[src/rtl/ddr_rd_port_arb_if.sv]
// Request/descriptor bundle for ddr_rd_port_arb.
// master = requesting ports plus DDR read engine, slave = the arbiter.
interface ddr_rd_port_arb_if #(
    parameter int unsigned C_M_AXI_ADDR_WIDTH = 32,
    parameter int unsigned P_PORT_NUM         = 4,
    parameter int unsigned P_DDR_LOCAL_QUEUE  = 4
);
    localparam int unsigned PW = $clog2(P_PORT_NUM);

    logic [P_PORT_NUM*P_DDR_LOCAL_QUEUE-1:0]  i_req_queue;
    logic [P_PORT_NUM*C_M_AXI_ADDR_WIDTH-1:0] i_req_byte;
    logic [P_PORT_NUM-1:0]                    i_req_valid;
    logic [P_PORT_NUM-1:0]                    o_req_ready;
    logic [PW-1:0]                            o_rd_port;
    logic [P_DDR_LOCAL_QUEUE-1:0]             o_rd_queue;
    logic [C_M_AXI_ADDR_WIDTH-1:0]            o_rd_byte;
    logic                                     o_rd_last;
    logic                                     o_rd_valid;
    logic                                     i_rd_ready;
    logic                                     i_rd_finish;
    logic [P_PORT_NUM-1:0]                    o_port_busy;

    modport master (
        output i_req_queue, i_req_byte, i_req_valid, i_rd_ready, i_rd_finish,
        input  o_req_ready, o_rd_port, o_rd_queue, o_rd_byte, o_rd_last, o_rd_valid,
               o_port_busy
    );

    modport slave (
        input  i_req_queue, i_req_byte, i_req_valid, i_rd_ready, i_rd_finish,
        output o_req_ready, o_rd_port, o_rd_queue, o_rd_byte, o_rd_last, o_rd_valid,
               o_port_busy
    );
endinterface

[src/rtl/ddr_rd_port_arb.sv]
// Round-robin arbiter turning per-port read requests into DDR read descriptors, one in flight.
// Define DDR_RD_SPLIT_EN to split each request into chunks of at most P_MAX_BURST_BYTE.
module ddr_rd_port_arb #(
    parameter int unsigned C_M_AXI_ADDR_WIDTH = 32,
    parameter int unsigned P_PORT_NUM         = 4,
    parameter int unsigned P_DDR_LOCAL_QUEUE  = 4,
    parameter int unsigned P_REQ_FIFO_DEPTH   = 4,
    parameter int unsigned P_MAX_BURST_BYTE   = 4096
) (
    input logic              i_clk,
    input logic              i_rst,
    ddr_rd_port_arb_if.slave bus
);
    localparam int unsigned PW = $clog2(P_PORT_NUM);
    localparam int unsigned AW = $clog2(P_REQ_FIFO_DEPTH);
    localparam int unsigned QW = P_DDR_LOCAL_QUEUE;
    localparam int unsigned BW = C_M_AXI_ADDR_WIDTH;

    typedef enum logic [1:0] {StIdle, StPop, StIssue, StWait} state_e;

    // Per-port request FIFOs
    logic [QW-1:0] q_mem    [P_PORT_NUM][P_REQ_FIFO_DEPTH];
    logic [BW-1:0] b_mem    [P_PORT_NUM][P_REQ_FIFO_DEPTH];
    logic [AW-1:0] wr_ptr_q [P_PORT_NUM];
    logic [AW-1:0] rd_ptr_q [P_PORT_NUM];
    logic [AW:0]   cnt_q    [P_PORT_NUM];

    logic [P_PORT_NUM-1:0] push;
    logic [P_PORT_NUM-1:0] pop;
    logic [P_PORT_NUM-1:0] full;
    logic [P_PORT_NUM-1:0] nonempty;

    // Arbitration / working registers
    state_e                state_q, state_d;
    logic [PW-1:0]         port_q, port_d;
    logic [QW-1:0]         queue_q, queue_d;
    logic [BW-1:0]         rem_q, rem_d;
    logic [PW-1:0]         rr_ptr_q, rr_ptr_d;
    logic [P_PORT_NUM-1:0] busy_q, busy_d;

    logic                  sel_found;
    logic [PW-1:0]         sel_port;
    logic [PW-1:0]         next_port;
    logic [QW-1:0]         head_queue;
    logic [BW-1:0]         head_byte;
    logic [BW-1:0]         chunk_byte;
    logic                  chunk_last;

    always_comb begin
        full     = '0;
        nonempty = '0;
        push     = '0;
        pop      = '0;
        for (int p = 0; p < P_PORT_NUM; p++) begin
            full[p]     = (cnt_q[p] == (AW+1)'(P_REQ_FIFO_DEPTH));
            nonempty[p] = (cnt_q[p] != '0);
            push[p]     = bus.i_req_valid[p] & ~full[p] & ~i_rst;
            pop[p]      = (state_q == StPop) && (port_q == PW'(p));
        end
    end

    // Ready comes from the registered count, so a same-cycle pop cannot raise it.
    assign bus.o_req_ready = ~full & {P_PORT_NUM{~i_rst}};

    always_ff @(posedge i_clk) begin
        for (int p = 0; p < P_PORT_NUM; p++) begin
            if (push[p]) begin
                q_mem[p][wr_ptr_q[p]] <= bus.i_req_queue[p*QW +: QW];
                b_mem[p][wr_ptr_q[p]] <= bus.i_req_byte[p*BW +: BW];
            end
        end
    end

    always_ff @(posedge i_clk or posedge i_rst) begin
        if (i_rst) begin
            for (int p = 0; p < P_PORT_NUM; p++) begin
                wr_ptr_q[p] <= '0;
                rd_ptr_q[p] <= '0;
                cnt_q[p]    <= '0;
            end
        end else begin
            for (int p = 0; p < P_PORT_NUM; p++) begin
                if (push[p]) begin
                    wr_ptr_q[p] <= wr_ptr_q[p] + AW'(1);
                end
                if (pop[p]) begin
                    rd_ptr_q[p] <= rd_ptr_q[p] + AW'(1);
                end
                cnt_q[p] <= cnt_q[p] + {{AW{1'b0}}, push[p]} - {{AW{1'b0}}, pop[p]};
            end
        end
    end

    // First non-empty port searching upward from rr_ptr, wrapping.
    always_comb begin
        int unsigned idx;
        idx       = 0;
        sel_found = 1'b0;
        sel_port  = '0;
        for (int unsigned i = 0; i < P_PORT_NUM; i++) begin
            idx = (int'(rr_ptr_q) + i) % P_PORT_NUM;
            if (!sel_found && nonempty[idx]) begin
                sel_found = 1'b1;
                sel_port  = PW'(idx);
            end
        end
    end

    assign next_port  = (port_q == PW'(P_PORT_NUM - 1)) ? '0 : port_q + PW'(1);
    assign head_queue = q_mem[port_q][rd_ptr_q[port_q]];
    assign head_byte  = b_mem[port_q][rd_ptr_q[port_q]];

`ifdef DDR_RD_SPLIT_EN
    always_comb begin
        chunk_last = (rem_q <= BW'(P_MAX_BURST_BYTE));
        chunk_byte = chunk_last ? rem_q : BW'(P_MAX_BURST_BYTE);
    end
`else
    always_comb begin
        chunk_last = 1'b1;
        chunk_byte = rem_q;
    end
`endif

    always_comb begin
        state_d  = state_q;
        port_d   = port_q;
        queue_d  = queue_q;
        rem_d    = rem_q;
        rr_ptr_d = rr_ptr_q;
        busy_d   = busy_q;
        unique case (state_q)
            StIdle: begin
                if (sel_found) begin
                    port_d  = sel_port;
                    state_d = StPop;
                end
            end
            StPop: begin
                queue_d = head_queue;
                rem_d   = head_byte;
                if (head_byte != '0) begin
                    busy_d[port_q] = 1'b1;
                    state_d        = StIssue;
                end else begin
                    // Zero-byte request: dropped without a descriptor.
                    rr_ptr_d = next_port;
                    state_d  = StIdle;
                end
            end
            StIssue: begin
                if (bus.i_rd_ready) begin
                    state_d = StWait;
                end
            end
            StWait: begin
                if (bus.i_rd_finish) begin
                    // chunk_byte never exceeds rem_q, so this cannot underflow.
                    rem_d = rem_q - chunk_byte;
                    if (chunk_last) begin
                        busy_d[port_q] = 1'b0;
                        rr_ptr_d       = next_port;
                        state_d        = StIdle;
                    end else begin
                        state_d = StIssue;
                    end
                end
            end
            default: state_d = StIdle;
        endcase
    end

    always_ff @(posedge i_clk or posedge i_rst) begin
        if (i_rst) begin
            state_q  <= StIdle;
            port_q   <= '0;
            queue_q  <= '0;
            rem_q    <= '0;
            rr_ptr_q <= '0;
            busy_q   <= '0;
        end else begin
            state_q  <= state_d;
            port_q   <= port_d;
            queue_q  <= queue_d;
            rem_q    <= rem_d;
            rr_ptr_q <= rr_ptr_d;
            busy_q   <= busy_d;
        end
    end

    assign bus.o_rd_valid  = (state_q == StIssue);
    assign bus.o_rd_last   = (state_q == StIssue) & chunk_last;
    assign bus.o_rd_port   = port_q;
    assign bus.o_rd_queue  = queue_q;
    assign bus.o_rd_byte   = chunk_byte;
    assign bus.o_port_busy = busy_q;
endmodule

[src/flat_wrapper.sv]
// flat-port wrapper written by rule: the top's interface ports become plain ports
module ddr_rd_port_arb_flat 
#(
    parameter int unsigned C_M_AXI_ADDR_WIDTH = 32,
    parameter int unsigned P_PORT_NUM         = 4,
    parameter int unsigned P_DDR_LOCAL_QUEUE  = 4,
    parameter int unsigned P_REQ_FIFO_DEPTH   = 4,
    parameter int unsigned P_MAX_BURST_BYTE   = 4096
)
  (i_clk, i_rst, bus_i_req_queue, bus_i_req_byte, bus_i_req_valid, bus_i_rd_ready, bus_i_rd_finish, bus_o_req_ready, bus_o_rd_port, bus_o_rd_queue, bus_o_rd_byte, bus_o_rd_last, bus_o_rd_valid, bus_o_port_busy);
  ddr_rd_port_arb_if #(.C_M_AXI_ADDR_WIDTH(C_M_AXI_ADDR_WIDTH), .P_PORT_NUM(P_PORT_NUM), .P_DDR_LOCAL_QUEUE(P_DDR_LOCAL_QUEUE)) bus_i ();
  input logic i_clk;
  input logic i_rst;
  input wire logic [$bits(bus_i.i_req_queue)-1:0] bus_i_req_queue;
  input wire logic [$bits(bus_i.i_req_byte)-1:0] bus_i_req_byte;
  input wire logic [$bits(bus_i.i_req_valid)-1:0] bus_i_req_valid;
  input wire logic [$bits(bus_i.i_rd_ready)-1:0] bus_i_rd_ready;
  input wire logic [$bits(bus_i.i_rd_finish)-1:0] bus_i_rd_finish;
  output wire logic [$bits(bus_i.o_req_ready)-1:0] bus_o_req_ready;
  output wire logic [$bits(bus_i.o_rd_port)-1:0] bus_o_rd_port;
  output wire logic [$bits(bus_i.o_rd_queue)-1:0] bus_o_rd_queue;
  output wire logic [$bits(bus_i.o_rd_byte)-1:0] bus_o_rd_byte;
  output wire logic [$bits(bus_i.o_rd_last)-1:0] bus_o_rd_last;
  output wire logic [$bits(bus_i.o_rd_valid)-1:0] bus_o_rd_valid;
  output wire logic [$bits(bus_i.o_port_busy)-1:0] bus_o_port_busy;
  assign bus_i.i_req_queue = bus_i_req_queue;
  assign bus_i.i_req_byte = bus_i_req_byte;
  assign bus_i.i_req_valid = bus_i_req_valid;
  assign bus_i.i_rd_ready = bus_i_rd_ready;
  assign bus_i.i_rd_finish = bus_i_rd_finish;
  assign bus_o_req_ready = bus_i.o_req_ready;
  assign bus_o_rd_port = bus_i.o_rd_port;
  assign bus_o_rd_queue = bus_i.o_rd_queue;
  assign bus_o_rd_byte = bus_i.o_rd_byte;
  assign bus_o_rd_last = bus_i.o_rd_last;
  assign bus_o_rd_valid = bus_i.o_rd_valid;
  assign bus_o_port_busy = bus_i.o_port_busy;
  ddr_rd_port_arb #(.C_M_AXI_ADDR_WIDTH(C_M_AXI_ADDR_WIDTH), .P_PORT_NUM(P_PORT_NUM), .P_DDR_LOCAL_QUEUE(P_DDR_LOCAL_QUEUE), .P_REQ_FIFO_DEPTH(P_REQ_FIFO_DEPTH), .P_MAX_BURST_BYTE(P_MAX_BURST_BYTE)) u_core (.i_clk(i_clk), .i_rst(i_rst), .bus(bus_i));
endmodule
[config.mk]
export PLATFORM = ihp-sg13g2
export DESIGN_NAME = ddr_rd_port_arb_flat
export DESIGN_NICKNAME = d
export VERILOG_FILES = /design/src/rtl/ddr_rd_port_arb_if.sv /design/src/rtl/ddr_rd_port_arb.sv /design/src/flat_wrapper.sv
export SDC_FILE = /design/constraint.sdc
export NUM_CORES = 1
export LEC_CHECK = 0
export BUFFER_PORTS_ARGS = -buffer_cell sg13g2_buf_1
export CAP_MARGIN = 30
export CORE_MARGIN = 30
export CORE_UTILIZATION = 54
export CTS_BUF_LIST = sg13g2_buf_16
export DETAILED_ROUTE_END_ITERATION = 8
export PLACE_DENSITY_LB_ADDON = 0.05
export SYNTH_ARGS = -nofsm -noshare
export SYNTH_HDL_FRONTEND = slang
export SYNTH_SLANG_ARGS = --single-unit
[constraint.sdc]
create_clock -name i_clk -period 1.81 [get_ports i_clk]
set_input_delay 0.362 -clock i_clk [delete_from_list [all_inputs] [get_ports i_clk]]
set_output_delay 0.362 -clock i_clk [all_outputs]
set_load 0.02 [all_outputs]
==> results of run 1 <==
report_power, final:
group	total, mW	internal, mW	switching (mW)
clock	13.5	9.13	4.41
sequential	32.2	29.2	2.96
combinational	20.1	12.2	7.83
worst min path at each step:
stage          cells past startpoint                    to
6_report                           2  u_core.b_mem[1][111]
4_1_cts                            2  u_core.b_mem[3][115]
5_1_grt                            2  u_core.b_mem[1][111]
3_3_place_gp                       1    u_core.rd_ptr_q[7]
3_5_place_dp                       1    u_core.rd_ptr_q[1]
2_1_floorplan                      1    u_core.rd_ptr_q[5]
routing by layer:
metal	wire length, um	vias to the layer above	part of all wire, %	track usage [%]
Metal5	69	-	0.060	0
Metal4	1010	6	0.88	0.0605
Metal3	56200	169	49	19.0
Metal2	57700	8039	50	23.9
Metal1	-	8870	-	-
cell type report:
cell class / instances / share of cell area [%]
tie: 576 / 6.33
timing repair buffer: 492 / 7.65
multi-input combinational: 953 / 29.6
inverter: 40 / 0.333
clock buffer: 114 / 7.84
sequential: 650 / 48.3
metrics by stage:
stage | cell area, um^2 | worst slack, ns | util (%) | instances | TNS (ns)
finish | 66000 | -0.359 | 67.0 | 2825 | -2.20
floorplan | 57500 | 0.00108 | - | 2364 | 0
global placement | 60500 | -0.429 | 61.4 | 2700 | -3.17
detailed placement | 60500 | -0.431 | 61.4 | 2700 | -3.15
CTS | 65900 | -0.322 | 66.9 | 2820 | -1.96
global route | 66000 | -0.448 | 67.0 | 2825 | -2.80
layout by cell type, fill, tap and decap left out, types with 9 or more instances in the layout:
cell type  synthesis  routed
tiehi              1     576
nand3_1           14      14
buf_8             16      33
dfrbpq_1         650     648
xor2_1             9       9
mux4_1           182     182
nor2_1            16      16
inv_1             40      39
buf_4             20      44
xnor2_1           21      21
nand2_1           24      23
a22oi_1           33      33
buf_16             4     127
o21ai_1           21      21
buf_1             39     333
buf_2             66      69
mux2_1           583     583
kinds of logic (layout without fill, tap and decap cells):
group,count (synthesis),in the layout
XOR/XNOR,30,30
multiplexers,765,765
other,1,576
AND/OR/NAND/NOR,93,93
buffers and inverters,185,646
flip-flops,650,650
AO/OA/AOI/OAI,65,65
flip-flops by register name (all words and copies together), names as in the netlist:
name                    cells
u_core.rr_ptr_q             2
u_core.b_mem              512
u_core.bus.o_rd_queue       4
u_core.bus.o_port_busy      4
u_core.wr_ptr_q             8
u_core.bus.o_rd_byte       32
u_core.cnt_q               12
u_core.state_q              2
u_core.rd_ptr_q             8
u_core.q_mem               64
u_core.bus.o_rd_port        2
timing repair:
action | in CTS | in global routing
resized for setup | 18 | 6
hold buffers | 0 | 0
setup buffers | 6 | 5
pin swaps | 9 | 4
setup endpoints to repair | 9 | 8
==> impl_metrics.toml, run 1 <==
[synthesis]
synth-seq-cells = 650
synthSimpleGateAreaFrac_pct = 1.70
post-synth-top-count-cell = "dfrbpq_1"
yosysTopAreaCell = "dfrbpq_1"
synth-xor-area-share_pct = 0.817
synth_top_cell_area_share_pct = 59.7
syn_area_per_cell_um2 = 29.8
yosys_warnings = 1
synthTopCellsByCount = "650 x dfrbpq_1, 583 x mux2_1, 182 x mux4_1"
ys_top_cells_by_area = "dfrbpq_1 60%, mux2_1 20%, mux4_1 13%"
synth_cells = 1789
synth_cell_type_count = 30
synth_ff_type = "dfrbpq_1"
synth_compound_area_share_pct = 1.25
synth_mux_area_share_pct = 32.8
synth_seq_area_share_pct = 59.7
syn_area_um2 = 53300
synth_comb_area_leader = "multiplexers"

[setup_path]
max_stage_delay_ns = 0.29
critical_path_arrival_ns = 2.39
critPathLaunch = "u_core.bus.o_rd_port[0]"
r2r-end = "u_core.rr_ptr_q[0]"
worstSetupPathType = "flip-flop to flip-flop"
crit_chain = "buf_16, buf_16, buf_2, mux4_1, mux4_1, nor4_2, nand4_1, o21ai_1, buf_2, nand2b_2, mux2_1"
path_depth = 11
reg2reg_depth = 11
path_buf_inv = 4
rr_startpoint = "u_core.bus.o_rd_port[0]"
cp_top_family = "multiplexers"
slowest_stage = "mux4_1"
crit_path_end_kind = "flip-flop"
crit_end = "u_core.rr_ptr_q[0]"
rrSetupSlack_ns = -0.36
crit_fanout = 8
crit_path_start_kind = "flip-flop"
critPathRequiredTime_ns = 2.03

[route]
ant_nets = 0
dr.pass1.iters = 5
vias_per_cell = 6.05
vias = 17100
drt_iter0_drc = 635
wl_per_cell_um = 40.7
wirelength_um = 115000
drc = 0

[place]
gp_congestion = 0.530
place_hpwl_um = 89900
port_buffers = 199

[sta]
fmax_mhz = 461
worst_slack_ns = -0.359
fin_hold_ws_ns = 0.243
min_period_over_period_pct = 120
worst_pin_slew_ns = 0.415
final_max_slew_viol_count = 0
grt_setup_unrepaired = "yes"
setup_viol = 7
finalCriticalPeriod_ns = 2.17
skew_ns = 0.00989
hold_violations = 0
relSlewSlack_pct = 83.4
drv_fanout = 1

[clocking]
insertion_delay_ns = 0.35
max-clock-path-buffers = 3
cts.htree.levels = 4
cts_inserted_buffers = 99
cts_sinks = 650
cts_tree = "done"
cts.clk_slew.worst_paths_ns = 0.03
root_buffer = "buf_16"

[run]
cap_violations = 0

[floorplanning]
die-area_um2 = 140000
die_w_um = 374
core_area_um2 = 98500
die_y_um = 374
floorplan.initialDensity_pct = 54.1
io_pins = 200
num_rows = 83
taps = 0

[hold_path]
min-delay-start = "bus_i_req_byte[47]"
hp-class = "primary input to flip-flop"

[power_and_ir_drop]
power_mw = 65.8
peakVddDrop_mv = 10.0
p_leak_nw = 2590
powerDensity_nw_per_um2 = 997

[finish]
seq_area_um2 = 31800
drive_gt1_share_pct = 10.1
n_antenna_cell = 0
fill_cells = 4137
area_delta_synth_final_pct = 23.8
multi_input_area_um2 = 19500
nNetsFinal = 2964

[status]
outcome = "complete, but fails checks"
violations = "max-fanout violations, negative setup slack"

[grt]
grt_pass1_vias = 18900
grt_use_total_pct = 10.7
grt_first_pass_wirelength_um = 164000
gr-total-overflow = 0
antenna_found_initial = 2
grt_max_degree = 17
No activity file was read; power rests on OpenSTA's default activity.
==> run 2: changes to the inputs <==
Settings changed: BUFFER_PORTS_ARGS -buffer_cell sg13g2_buf_1 to unset, CORE_UTILIZATION 54 to 55, CTS_CLUSTER_DIAMETER set to 30, DONT_BUFFER_PORTS set to 1.
==> run 2 against run 1 <==
- the run still ends with max-fanout violations, negative setup slack unresolved
- worst setup slack lost 0.015 ns
- hold slack got worse by 0.17 ns
- via count is 1.3% higher
- routed wire length rose by 2.9%
- clock power rose by 96%
- sequential cell count did not move
- critical path depth unchanged
- clock skew grew 0.0084 ns
- count of clock-buffer cells in the layout rose by 125
- fmax down 0.67%
- combinational power fell by 2%
- cell count grew 1.8%
- critical path type unchanged
==> impl_metrics.toml, run 2 (synthesis results as in run 1) <==
[status]
outcome = "complete, but fails checks"
violations = "max-fanout violations, negative setup slack"

[floorplanning]
floorplan.initialDensity_pct = 55.3
taps = 0
io_pins = 200
num_rows = 82
die_w_um = 371
die_y_um = 371
die-area_um2 = 138000
core_area_um2 = 96400

[clocking]
root_buffer = "buf_16"
cts_tree = "done"
insertion_delay_ns = 0.41
cts_sinks = 650
max-clock-path-buffers = 4
cts.hold.buffers_added = 0
cts.htree.levels = 5
cts_inserted_buffers = 222
cts.clk_slew.worst_paths_ns = 0.02

[route]
drc = 0
vias = 17300
drt_iter0_drc = 782
wirelength_um = 118000
dr.pass1.iters = 4
vias_per_cell = 6.02
ant_nets = 0
wl_per_cell_um = 41.2

[finish]
mostFrequentLayoutCell = "dfrbpq_1"
n_antenna_cell = 0
post-route-util_pct = 73.6
nNetsFinal = 2890
drive_gt1_share_pct = 16.4
multi_input_area_um2 = 19500
layout.cells.non_filler = 2875
layout_common_cells = "648 x dfrbpq_1, 583 x mux2_1, 576 x tiehi"
fill_cells = 3554
area_delta_synth_final_pct = 33.1
largest_reg_flops = 512
seq_area_um2 = 31800

[power_and_ir_drop]
p_leak_nw = 2320
combPwrFrac_pct = 25.1
powerDensity_nw_per_um2 = 1110
seqPwrFrac_pct = 41.2
p_clk_share_pct = 33.7
peakVddDrop_mv = 11.0
power_mw = 78.7
p_int_mw = 60.7
netSwitchingFraction_pct = 22.8
switchingPower_mw = 18.0

[sta]
grt_setup_unrepaired = "yes"
min_period_over_period_pct = 121
drv_fanout = 1
worst_slack_ns = -0.374
final_max_slew_viol_count = 0
finalCriticalPeriod_ns = 2.18
setup_viol = 7
hold_violations = 0
skew_ns = 0.0183
setup_tns_ns = -2.54
worst_pin_slew_ns = 0.449
fmax_mhz = 458
relSlewSlack_pct = 82.1

[place]
place_hpwl_um = 88700
port_buffers = 0
gp_congestion = 0.525
place_ws_ns = -0.478
dp_cells = 2513

[setup_path]
worstSetupPathType = "flip-flop to flip-flop"
cp_top_family = "buffers and inverters"
crit_chain = "mux4_1, buf_8, buf_16, mux4_1, buf_4, nor4_2, nand4_1, o21ai_1, buf_2, buf_2, o21ai_1"
critPathRequiredTime_ns = 2.10
path_buf_inv = 5
reg2reg_depth = 11
critPathLaunch = "u_core.bus.o_rd_port[0]"
crit_path_start_kind = "flip-flop"
rr_startpoint = "u_core.bus.o_rd_port[0]"
max_stage_delay_ns = 0.27
crit_path_end_kind = "flip-flop"
critical_path_arrival_ns = 2.47
rrSetupSlack_ns = -0.37
crit_fanout = 8
slowest_stage = "mux4_1"
r2r-end = "u_core.bus.o_port_busy[3]"

[run]
cap_violations = 0

[grt]
grt_first_pass_wirelength_um = 167000
grt_pass1_vias = 18900
antenna_found_initial = 0
gr-total-overflow = 0
grt_use_total_pct = 11.0
grt_max_degree = 17

[hold_path]
min-delay-start = "bus_i_req_byte[24]"
worstHoldEndpoint = "u_core.b_mem[0][120]"
hp-class = "primary input to flip-flop"
hold_depth = 1
run 2: area by class of cell:
cell class,count,share of cell area (%)
inverters,40,0.309
tie cells,576,5.89
flip-flops and latches,650,44.9
multi-input cells,953,27.5
clock buffers,239,15.3
repair buffers,295,4.79
clock inverters,122,1.33
run 2: stage by stage:
stage / hold WS (ns) / area [um^2]
finish: 0.0772 / 71000
global placement: 0.277 / 59100
CTS: 0.0145 / 70900
detailed placement: 0.278 / 59100
global route: -0.00817 / 71000
floorplan: 0.260 / 57500
run 2: power groups by stage:
stage / combinational [mW] / sequential [mW] / clock, mW
finish: 19.7 / 32.5 / 26.5
global route: 21.0 / 33.0 / 27.3
CTS: 19.8 / 32.5 / 26.6
detailed placement: 19.5 / 32.6 / 0
global placement: 19.3 / 32.5 / 0
floorplan: 14.2 / 31.0 / 0
run 2: worst max path at each step:
stage / endpoint / slack, ns / cells after the start
5_1_grt: u_core.rr_ptr_q[0] / -0.45 / 11
2_1_floorplan: u_core.rr_ptr_q[0] / 0.001 / 11
3_5_place_dp: u_core.rr_ptr_q[0] / -0.48 / 11
6_report: u_core.bus.o_port_busy[3] / -0.37 / 11
4_1_cts: u_core.rr_ptr_q[0] / -0.37 / 12
3_3_place_gp: u_core.rr_ptr_q[0] / -0.50 / 11
run 2: metal layers:
metal | global-route usage [%] | share of wire (%) | wire length, um | vias up
Metal5 | 0 | 0.0034 | 4 | -
Metal4 | 0.146 | 1.5 | 1790 | 2
Metal1 | - | - | - | 8883
Metal3 | 19.2 | 47 | 56200 | 213
Metal2 | 25.3 | 51 | 60400 | 8213
run 2: timing repair:
item,4_1_cts,5_1_grt
gates resized for setup,10,5
setup endpoints to repair,9,9
pin swaps,4,4
setup buffers,1,1
==> run 3: changes to the inputs <==
Settings changed: TNS_END_PERCENT set to 5.
==> run 3 against run 2 <==
- the flow still finishes with violations (max-fanout violations, negative setup slack)
- first-iteration DRC count rose by 7.5%
- clock skew up 0.015 ns
- via count rose by 1.3%
- hold slack gained 0.0060 ns
- combinational power is 3% higher
- die area is the same
- fmax increased by 3.1%
==> impl_metrics.toml, run 3 (synthesis results as in run 1) <==
[clocking]
cts.htree.levels = 5
insertion_delay_ns = 0.42
max-clock-path-buffers = 4
cts_sinks = 650
cts.clk_slew.worst_paths_ns = 0.02
cts_inserted_buffers = 217
cts_tree = "done"
root_buffer = "buf_16"

[setup_path]
crit_chain = "buf_8, mux4_1, buf_1, buf_4, mux4_1, buf_4, nor4_2, nand4_1, o21ai_1, buf_2, nand2b_2, mux2_1"
crit_fanout = 8
rrSetupSlack_ns = -0.31
critPathRequiredTime_ns = 2.10
crit_path_start_kind = "flip-flop"
max_stage_delay_ns = 0.25
worstSetupPathType = "flip-flop to flip-flop"
path_buf_inv = 5
slowest_stage = "mux4_1"
cp_top_family = "buffers and inverters"
crit_path_end_kind = "flip-flop"
critical_path_arrival_ns = 2.40

[power_and_ir_drop]
powerDensity_nw_per_um2 = 1090
peakVddDrop_mv = 21.8
seqPwrFrac_pct = 41.5
p_clk_share_pct = 32.6
switchingPower_mw = 18.0
netSwitchingFraction_pct = 23.1
p_int_mw = 60.1
combPwrFrac_pct = 25.9
p_leak_nw = 2290

[grt]
grt_first_pass_wirelength_um = 166000
antenna_found_initial = 2
grt_pass1_vias = 19000
gr-total-overflow = 0
grt_use_total_pct = 10.9
grt_max_degree = 17

[route]
wirelength_um = 118000
wl_metal3_um = 57000
wl_metal2_um = 59500
dr.pass1.iters = 4
drt_iter0_drc = 841
route.metal4.wl_um = 1510
vias = 17500
drc = 0
vias_per_cell = 5.94
wl_per_cell_um = 40.0
ant_nets = 0

[sta]
hold_violations = 0
worst_pin_slew_ns = 0.409
fin_hold_ws_ns = 0.0832
grt_setup_unrepaired = "yes"
worst_slack_ns = -0.307
fmax_mhz = 472
setup_viol = 7
relSlewSlack_pct = 83.7
skew_ns = 0.0330
final_max_slew_viol_count = 0
drv_fanout = 1
finalCriticalPeriod_ns = 2.12
setup_tns_ns = -1.77
min_period_over_period_pct = 117

[floorplanning]
num_rows = 82
die-area_um2 = 138000
die_y_um = 371
taps = 0
io_pins = 200
core_area_um2 = 96400
floorplan.initialDensity_pct = 55.3
die_w_um = 371

[place]
dp_cells = 2511
place_hpwl_um = 87900
gp_congestion = 0.527
port_buffers = 0

[status]
violations = "max-fanout violations, negative setup slack"
outcome = "complete, but fails checks"

[finish]
layout.cells.non_filler = 2954
post-route-util_pct = 74.4
mostFrequentLayoutCell = "dfrbpq_1"
drive_gt1_share_pct = 16.2
largest_reg_flops = 512
layout_common_cells = "648 x dfrbpq_1, 583 x mux2_1, 576 x tiehi"
area_delta_synth_final_pct = 34.5
nNetsFinal = 2957

[hold_path]
hp-class = "primary input to flip-flop"

[run]
cap_violations = 0
-- run 3: worst paths after layout --
check,start,to,depth (start not counted)
setup reg to reg,u_core.bus.o_rd_port[0],u_core.rr_ptr_q[0],12
hold reg to reg,u_core.cnt_q[8],u_core.cnt_q[8],1
max in group asynchronous,i_rst,u_core.bus.o_rd_queue[2],3
setup / recovery,u_core.bus.o_rd_port[0],u_core.rr_ptr_q[0],12
hold / removal,bus_i_req_queue[6],u_core.q_mem[1][10],1
min in group asynchronous,i_rst,u_core.rd_ptr_q[1],1
-- run 3: repair_timing --
action / CTS / global route
hold buffers: 0 / 58
setup endpoints to repair: 10 / 13
resized for setup: 16 / 8
hold endpoints to repair: 0 / 185
setup buffers: 17 / 1
pin swaps: 8 / 3
-- run 3: routing by layer --
metal	share of wire (%)	up-vias	global-route usage (%)
Metal1	-	9033	-
Metal2	50	8297	24.6
Metal3	48	203	19.3
Metal4	1.3	2	0.140
Metal5	0.0034	-	0
-- run 3: metrics by stage --
stage / power (mW) / setup WS (ns) / instance area, um^2
CTS: 78.0 / -0.308 / 70600
floorplan: 45.2 / -0.00725 / 57500
global route: 80.6 / -0.376 / 71700
finish: 78.1 / -0.307 / 71700
global placement: 51.5 / -0.350 / 59100
detailed placement: 51.9 / -0.428 / 59100
-- run 3: worst reg2reg max path, stage by stage (launching register included) --
cell and delay (ns):
dfrbpq_2 0.21, buf_8 0.11, mux4_1 0.25, buf_1 0.10, buf_4 0.16, mux4_1 0.16, buf_4 0.10, nor4_2 0.16
nand4_1 0.16, o21ai_1 0.21, buf_2 0.16, nand2b_2 0.08, mux2_1 0.14
-- run 3: power groups by stage --
stage               sequential [mW]  clock [mW]  combinational [mW]
global placement               32.4           0                19.1
global route                   33.0        26.2                21.5
detailed placement             32.5           0                19.4
floorplan                      31.0           0                14.2
finish                         32.4        25.5                20.2
CTS                            32.4        25.5                20.0
-- run 3: layout make-up --
cell class | instances | area (um^2)
diodes | 15 | 81.6
clock buffers | 226 | 10300
inverters | 40 | 220
clock inverters | 127 | 1030
tie cells | 576 | 4180
fillers | 3472 | 24700
multi-input cells | 953 | 19500
flip-flops and latches | 650 | 31800
repair buffers | 367 | 4580
